`config.mk`:
```
export PLATFORM = asap7
export DESIGN_NAME = hypot_leg_solver
export DESIGN_NICKNAME = d
export VERILOG_FILES = /design/src/rtl/hypot_leg_solver_pkg.sv /design/src/rtl/hypot_leg_solver_isqrt_step.sv /design/src/rtl/hypot_leg_solver.sv
export SDC_FILE = /design/constraint.sdc
export NUM_CORES = 1
export LEC_CHECK = 0
export BUFFER_PORTS_ARGS = -buffer_cell BUFx2_ASAP7_75t_R
export CAP_MARGIN = 20
export CORE_MARGIN = 0.5
export CORE_UTILIZATION = 32
export CORNER = TC
export CTS_CLUSTER_DIAMETER = 8
export DETAILED_ROUTE_END_ITERATION = 10
export GPL_TIMING_DRIVEN = 0
export PLACE_DENSITY = 0.6
export SLEW_MARGIN = 10
export SYNTH_ARGS = -nofsm -noshare
export SYNTH_HDL_FRONTEND = slang
export SYNTH_SLANG_ARGS = --single-unit
```
`constraint.sdc`:
```
# times in ps, capacitances in fF
create_clock -name clk -period 2140 [get_ports clk]
set_input_delay 107 -clock clk [delete_from_list [all_inputs] [get_ports clk]]
set_output_delay 107 -clock clk [all_outputs]
set_load 10 [all_outputs]
```
`src/rtl/hypot_leg_solver_pkg.sv`:
```
// Shared definitions for hypot_leg_solver and its isqrt_step datapath.
//   state_e        : FSM state encoding (IDLE=0, SQUARE=1, ROOT=2, DONE=3)
//   DEFAULT_WIDTH  : default operand/result width
//   DEFAULT_KW     : bit-index counter width for DEFAULT_WIDTH
//   kw_for()       : counter width for an arbitrary WIDTH (at least 1 bit)
package hypot_leg_solver_pkg;

  typedef enum logic [1:0] {
    ST_IDLE   = 2'd0,
    ST_SQUARE = 2'd1,
    ST_ROOT   = 2'd2,
    ST_DONE   = 2'd3
  } state_e;

  localparam int DEFAULT_WIDTH = 8;
  localparam int DEFAULT_KW    = $clog2(DEFAULT_WIDTH);

  function automatic int kw_for(input int w);
    return (w > 1) ? $clog2(w) : 1;
  endfunction

endpackage

```
`src/rtl/hypot_leg_solver_isqrt_step.sv`:
```
// One iteration of a bit-serial restoring integer square root.
//   diff_i : radicand, 2*WIDTH bits
//   res_i  : partial root built so far (bits above k already decided)
//   k_i    : bit position being decided this step
//   res_o  : res_i with bit k set if (res_i | 1<<k)^2 still fits under diff_i
// Purely combinational.
module isqrt_step #(
  parameter int WIDTH = 8,
  parameter int KW    = 3
) (
  input  logic [2*WIDTH-1:0] diff_i,
  input  logic [WIDTH-1:0]   res_i,
  input  logic [KW-1:0]      k_i,
  output logic [WIDTH-1:0]   res_o
);

  logic [WIDTH-1:0]   one;
  logic [WIDTH-1:0]   trial;
  logic [2*WIDTH-1:0] trial_ext;
  logic [2*WIDTH-1:0] trial_sq;

  always_comb begin
    one       = {{(WIDTH-1){1'b0}}, 1'b1};
    trial     = res_i | (one << k_i);
    // Square at full 2*WIDTH so trial = 2^WIDTH-1 cannot wrap before compare.
    trial_ext = {{WIDTH{1'b0}}, trial};
    trial_sq  = trial_ext * trial_ext;
    res_o     = (trial_sq <= diff_i) ? trial : res_i;
  end

endmodule

```
`src/rtl/hypot_leg_solver.sv`:
```
// Computes the missing leg y = floor(sqrt(h^2 - x^2)) of a right triangle.
//   clk, rst_n : clock, asynchronous active-low reset
//   ena        : global enable; low freezes every register
//   start      : request, accepted only in IDLE with ena=1
//   hyp_in     : hypotenuse h, latched on accepted start
//   leg_in     : known leg x, latched on accepted start
//   result     : leg y, held until the next accepted start
//   busy       : high whenever the FSM is not IDLE
//   done       : one-cycle pulse (stretched while ena=0) when result/err valid
//   err        : x > h, held until the next accepted start
// Handshake: start is a level sampled only in IDLE with ena=1; requests made
// while busy are dropped. done rises once per accepted start and result/err
// are valid from that cycle until the next accepted start.
module hypot_leg_solver
  import hypot_leg_solver_pkg::*;
#(
  parameter int WIDTH = DEFAULT_WIDTH
) (
  input  logic             clk,
  input  logic             rst_n,
  input  logic             ena,
  input  logic             start,
  input  logic [WIDTH-1:0] hyp_in,
  input  logic [WIDTH-1:0] leg_in,
  output logic [WIDTH-1:0] result,
  output logic             busy,
  output logic             done,
  output logic             err
);

  localparam int KW = kw_for(WIDTH);

  state_e               state_q, state_d;
  logic [WIDTH-1:0]     hyp_q, hyp_d;
  logic [WIDTH-1:0]     leg_q, leg_d;
  logic [2*WIDTH-1:0]   diff_q, diff_d;
  logic [KW-1:0]        k_q, k_d;
  logic [WIDTH-1:0]     result_q, result_d;
  logic                 err_q, err_d;
  logic                 done_q, done_d;

  logic [2*WIDTH-1:0]   hyp_sq;
  logic [2*WIDTH-1:0]   leg_sq;
  logic [WIDTH-1:0]     step_res;

  isqrt_step #(
    .WIDTH (WIDTH),
    .KW    (KW)
  ) u_step (
    .diff_i (diff_q),
    .res_i  (result_q),
    .k_i    (k_q),
    .res_o  (step_res)
  );

  always_comb begin
    hyp_sq = {{WIDTH{1'b0}}, hyp_q} * {{WIDTH{1'b0}}, hyp_q};
    leg_sq = {{WIDTH{1'b0}}, leg_q} * {{WIDTH{1'b0}}, leg_q};
  end

  always_comb begin
    state_d  = state_q;
    hyp_d    = hyp_q;
    leg_d    = leg_q;
    diff_d   = diff_q;
    k_d      = k_q;
    result_d = result_q;
    err_d    = err_q;
    done_d   = done_q;
    if (ena) begin
      // done is registered as "next state is DONE" so it tracks the DONE state.
      done_d = 1'b0;
      unique case (state_q)
        ST_IDLE: begin
          if (start) begin
            hyp_d    = hyp_in;
            leg_d    = leg_in;
            result_d = '0;
            err_d    = 1'b0;
            state_d  = ST_SQUARE;
          end
        end
        ST_SQUARE: begin
          if (leg_q > hyp_q) begin
            err_d    = 1'b1;
            result_d = '0;
            state_d  = ST_DONE;
            done_d   = 1'b1;
          end else begin
            diff_d  = hyp_sq - leg_sq;
            k_d     = KW'(WIDTH - 1);
            state_d = ST_ROOT;
          end
        end
        ST_ROOT: begin
          result_d = step_res;
          if (k_q == '0) begin
            state_d = ST_DONE;
            done_d  = 1'b1;
          end else begin
            k_d = k_q - KW'(1);
          end
        end
        ST_DONE: begin
          state_d = ST_IDLE;
        end
        default: state_d = ST_IDLE;
      endcase
    end
  end

  always_ff @(posedge clk or negedge rst_n) begin
    if (!rst_n) begin
      state_q  <= ST_IDLE;
      hyp_q    <= '0;
      leg_q    <= '0;
      diff_q   <= '0;
      k_q      <= '0;
      result_q <= '0;
      err_q    <= 1'b0;
      done_q   <= 1'b0;
    end else begin
      state_q  <= state_d;
      hyp_q    <= hyp_d;
      leg_q    <= leg_d;
      diff_q   <= diff_d;
      k_q      <= k_d;
      result_q <= result_d;
      err_q    <= err_d;
      done_q   <= done_d;
    end
  end

  assign result = result_q;
  assign err    = err_q;
  assign done   = done_q;
  assign busy   = (state_q != ST_IDLE);

endmodule
```
==> results.yml, run 1 <==
final_layout:
  drive_above_1_share_pct: 39.2
  fin_nets: 1125
  diodes: 0
  area_growth_pct: 8.26
  fillerInstances: 1689
run:
  cap_violations: 0
synthesis:
  synth_comb_area_leader: "simple AND/OR/NAND/NOR gates"
  yosysWarnings: 1
  yosysTopAreaCellShare_pct: 15.9
  synthTopCellsByCount: "159 x INVx1, 78 x FAx1, 66 x NOR2x1, 58 x AND2x2"
  synthAdderAreaFrac_pct: 17.4
  netlist_area_um2: 112
  synth_compound_area_share_pct: 21.8
  yosysTopAreaCell: "DFFASRHQNx1"
  synth_flop_cell: "DFFASRHQNx1"
  yosys.area_share.simple_pct: 22.3
  ys_seq_area_share_pct: 15.9
  synth.most_common_cell: "INVx1"
  synthXorXnorAreaFrac_pct: 11.7
  syn_inst: 944
  synth.distinct_cells: 50
  syn_area_per_cell_um2: 0.118
  synth-seq-cells: 47
  async_flop_share_pct: 100
  yosys-top-cells-area: "DFFASRHQNx1 16%, FAx1 14%, XNOR2x2 7.8%, INVx1 6.2%, NOR2x1 5.2%"
clock_tree:
  htree_levels: 2
  clkLatencyLatePin_ps: 61
  cts_tree: "built"
  cts_buffer_depth: 2
  clk_pin_slew_ps: 33
  cts_sinks: 47
  cts_inserted_buffers: 5
  cts_setup_buffers: 0
  holdBufCountCts: 0
  clockRootBuffer: "BUFx4"
  ctsResizeCount: 0
routing:
  drt-total-wl_um: 2190
  post-route-drc-count: 0
  ant_nets: 0
  vias_per_cell: 6.92
  dr.pass1.iters: 4
  vias: 8069
  avgRoutedWirePerCell_um: 1.88
  drt_iter0_markers: 187
worst_setup_path:
  worst_path_max_delay_cell: "FAx1"
  timing.critical_path.mode_cell: "FAx1"
  cp.required_ps: 2183
  crit_type: "flop to flop"
  path_delay_family: "adder cells"
  critPathCaptureType: "flop"
  worst-path-buf-inv: 9
  cp.arrival_ps: 1046
  start_kind: "flop"
  critPathMaxFanout: 10
  max_stage_delay_ps: 93
grt:
  use_m2_pct: 17.4
  grt_pass1_wl_um: 3630
  grt_pass1_vias: 7417
  grt_use_total_pct: 7.03
  grt_overflow: 0
  use_m3_pct: 15.1
  grt_max_degree: 48
  grt_use_m4_pct: 0.799
  global_route.peak_usage_layer: "M2"
sta:
  layout_min_cycle_time_ps: 1003
  maxSlewHeadroom_pct: 34.0
  slew_violations: 0
  fmax_mhz: 997
  fin_crit_sh_pct: 46.9
  rsz0062_at_grt: "no"
  tightest_slew_ps: 211
  hold_viol_final: 0
  fin_tns_setup_ps: 0
  finalSetupViolCount: 0
  finClkSkew_ps: 5.50
placement:
  dp_hpwl_um: 1810
  globalplace.congestion: 0.563
  port_buffers: 30
die:
  start_util_pct: 32.2
  rows: 69
  pin_count: 31
  die_y_um: 19.7
  dieArea_um2: 388
  die_w_um: 19.7
  core_area_um2: 347
hold_path:
  min_path_type: "flop to flop"
run_status:
  status: "finished, final reports clean"
flip-flops by register name, indices dropped and copies added, names as in the netlist:
name and count:
diff_q 16, state_q 2, result 8, leg_q 8, err 1, done 1
hyp_q 8, k_q 3
metal layers:
metal / vias to the layer above / wire length (um)
M1: 3025 / -
M2: 4720 / 902
M3: 300 / 1160
M4: 24 / 109
M5: 0 / 17
M6: 0 / 0
M7: - / 0
placed cells by master (no fill, tap or decap), types with 29 or more instances in the layout:
master,Yosys,routed
INVx1,159,159
OR2x2,29,29
AND2x2,58,58
OA21x2,50,50
XNOR2x2,54,54
OA211x2,30,30
FAx1,78,78
BUFx2,50,80
DFFASRHQNx1,47,47
TIEHIx1,1,47
NOR2x1,66,66
AO21x1,54,54
NAND2x1,41,41
metrics by stage:
| step | worst slack [ps] | instance area [um^2] | util, % | hold slack (ps) | cells |
|---|---|---|---|---|---|
| 2_1_floorplan | 1206 | 114 | - | 54.7 | 990 |
| 3_3_place_gp | 1148 | 120 | 34.6 | 56.5 | 1158 |
| 3_5_place_dp | 1142 | 120 | 34.6 | 56.8 | 1158 |
| 4_1_cts | 1134 | 121 | 34.9 | 55.2 | 1166 |
| 5_1_grt | 1084 | 121 | 34.9 | 57.3 | 1166 |
| 6_report | 1137 | 121 | 34.9 | 54.4 | 1166 |
cell families (layout without fill, tap and decap cells):
logic type                 count (synthesis)  in the layout
AOI/OAI and AO/OA                        212            212
xor gates and xnor gates                  81             81
adders and majority gates                105            105
buffers and inverters                    223            261
DFF                                       47             47
other                                      1             47
and+or+nand+nor                          275            275
cell type report:
cell class,instances,area (um^2),share of cell area [%]
multi-input combinational,673,81.8,67.6
sequential,47,17.8,14.7
tie,47,2.06,1.70
inverter,161,7.09,5.86
tap,138,4.02,3.33
clock inverter,3,0.496,0.410
buffer,62,5.04,4.17
timing repair buffer,30,2.19,1.81
clock buffer,5,0.510,0.422
worst paths after layout:
path / end / slack [ps] / start / cells after the start
hold reg to reg: err / 54 / err / 1
setup / recovery: diff_q[15] / 1137 / hyp_q[2] / 29
min in group asynchronous: leg_q[0] / 82 / rst_n / 1
max in group asynchronous: diff_q[13] / 2012 / rst_n / 1
setup reg to reg: diff_q[15] / 1137 / hyp_q[2] / 29
hold / removal: err / 54 / err / 1
Power of run 1 is not shown: default switching activity piles up to over one toggle a cycle in this logic, so the estimate is an artifact.
==> run 2: changes to the inputs <==
Clock period 2140 ps to 1020 ps, I/O delays scaled along.
==> run 2 against run 1 <==
Routed wire length shrank 0.14%. Hold slack lost 49 ps. Maximum frequency grew 4.2%. Via count grew 0.55%. Highest routed layer unchanged.
==> results.yml, run 2 (synthesis gave the netlist of run 1 again) <==
run_status:
  status: "finished, final reports clean"
worst_setup_path:
  crit_type: "flop to flop"
  max_stage_delay_ps: 58
  timing.critical_path.mode_cell: "FAx1"
  r2r-end: "diff_q[15]"
  cp.arrival_ps: 1006
  rrSetupSlack_ps: 57
  cp.required_ps: 1063
  worst_path_max_delay_cell: "DFFASRHQNx1"
  start_kind: "flop"
  rr_startpoint: "hyp_q[2]"
  critPathCaptureType: "flop"
  ff2ff_path_depth: 30
  critPathMaxFanout: 10
routing:
  topRoutingLayerUsed: "M5"
  wl_m4_um: 120
  dr.pass1.iters: 4
  vias: 8113
  drt_iter0_markers: 190
  wl_m3_um: 1160
  post-route-drc-count: 0
  avgRoutedWirePerCell_um: 1.87
  vias_per_cell: 6.93
  drt-total-wl_um: 2190
  wl_m2_um: 895
  ant_nets: 0
hold_path:
  min_to: "hyp_q[0]"
  whs_path_depth: 2
  min_from: "hyp_in[0]"
  min_path_type: "primary input to flop"
die:
  pin_count: 31
  die_y_um: 19.7
  dieArea_um2: 388
  rows: 69
  die_w_um: 19.7
  start_util_pct: 32.2
  core_area_um2: 347
sta:
  finClkSkew_ps: 4.93
  slew_violations: 0
  hold_viol_final: 0
  finalSetupViolCount: 0
  fin_crit_sh_pct: 94.4
  rsz0062_at_grt: "no"
  fmax_mhz: 1040
  maxSlewHeadroom_pct: 33.2
  fin_tns_setup_ps: 0
  layout_min_cycle_time_ps: 963
  tightest_slew_ps: 214
run:
  cap_violations: 0
final_layout:
  diodes: 0
  area_growth_pct: 8.57
  regMostFlops: "diff_q"
  largest_reg_flops: 16
  fin_nets: 1129
  final_area_um2: 121
  drive_above_1_share_pct: 39.4
  layout.cells.most_common: "INVx1"
  final_cell_mix: "159 x INVx1, 80 x BUFx2, 78 x FAx1, 66 x NOR2x1, 58 x AND2x2"
clock_tree:
  holdBufCountCts: 0
  htree_levels: 2
  cts_tree: "built"
  clockRootBuffer: "BUFx4"
  ctsResizeCount: 0
  cts_inserted_buffers: 5
  cts_sinks: 47
  cts_setup_buffers: 0
  clk_pin_slew_ps: 30
  clkLatencyLatePin_ps: 61
  cts_buffer_depth: 2
placement:
  port_buffers: 30
  placed_cell_area_um2: 120
  globalplace.congestion: 0.563
  dp_hpwl_um: 1810
grt:
  grt_overflow: 0
  grt_pass1_wl_um: 3630
  grt_pass1_vias: 7417
  grt_use_total_pct: 7.03
  grt_max_degree: 48
run 2: cell count changes in the layout (fill, tap and decap cells not counted), sizes merged:
cell	delta
BUF	+4
run 2: per-layer routing:
metal	global-route usage (%)	up-vias
M7	0	-
M6	0	0
M5	0.610	0
M4	0.799	24
M3	15.1	312
M2	17.4	4744
M1	-	3033
run 2: cell type report:
type | instances | area, um^2
timing repair buffer | 34 | 2.54
fill | 1689 | 226
sequential | 47 | 17.8
clock buffer | 5 | 0.510
multi-input combinational | 673 | 81.8
tie | 47 | 2.06
tap | 138 | 4.02
inverter | 161 | 7.09
clock inverter | 3 | 0.496
buffer | 62 | 5.04
run 2: critical path: cells and delay by family, from the launching register on:
| family | cells | cell delay, ps |
|---|---|---|
| adders and majority gates | 12 | 423 |
| buffers and inverters | 10 | 224 |
| xor gates and xnor gates | 3 | 107 |
| AOI/OAI and AO/OA | 3 | 65 |
| and+or+nand+nor | 2 | 63 |
| DFF | 1 | 58 |
run 2: worst max path at each step:
stage / start / endpoint / slack [ps] / cells after the start
after global placement: hyp_q[2] / diff_q[15] / 28 / 29
final: hyp_q[2] / diff_q[15] / 57 / 30
after detailed placement: hyp_q[2] / diff_q[15] / 22 / 29
after CTS: hyp_q[2] / diff_q[15] / 14 / 29
after global routing: leg_q[1] / diff_q[15] / 11 / 29
after floorplan: hyp_q[2] / diff_q[15] / 86 / 29
run 2: through the flow:
step / hold WS (ps) / cells / util [%] / setup slack, ps
6_report: 5.49 / 1170 / 35.0 / 57.3
5_1_grt: 2.12 / 1170 / 35.0 / 10.7
4_1_cts: 3.45 / 1166 / 34.9 / 13.6
3_5_place_dp: 56.8 / 1158 / 34.6 / 22.5
3_3_place_gp: 56.5 / 1158 / 34.6 / 27.6
2_1_floorplan: 29.8 / 990 / - / 86.0
Power of run 2 is left out for the same reason.
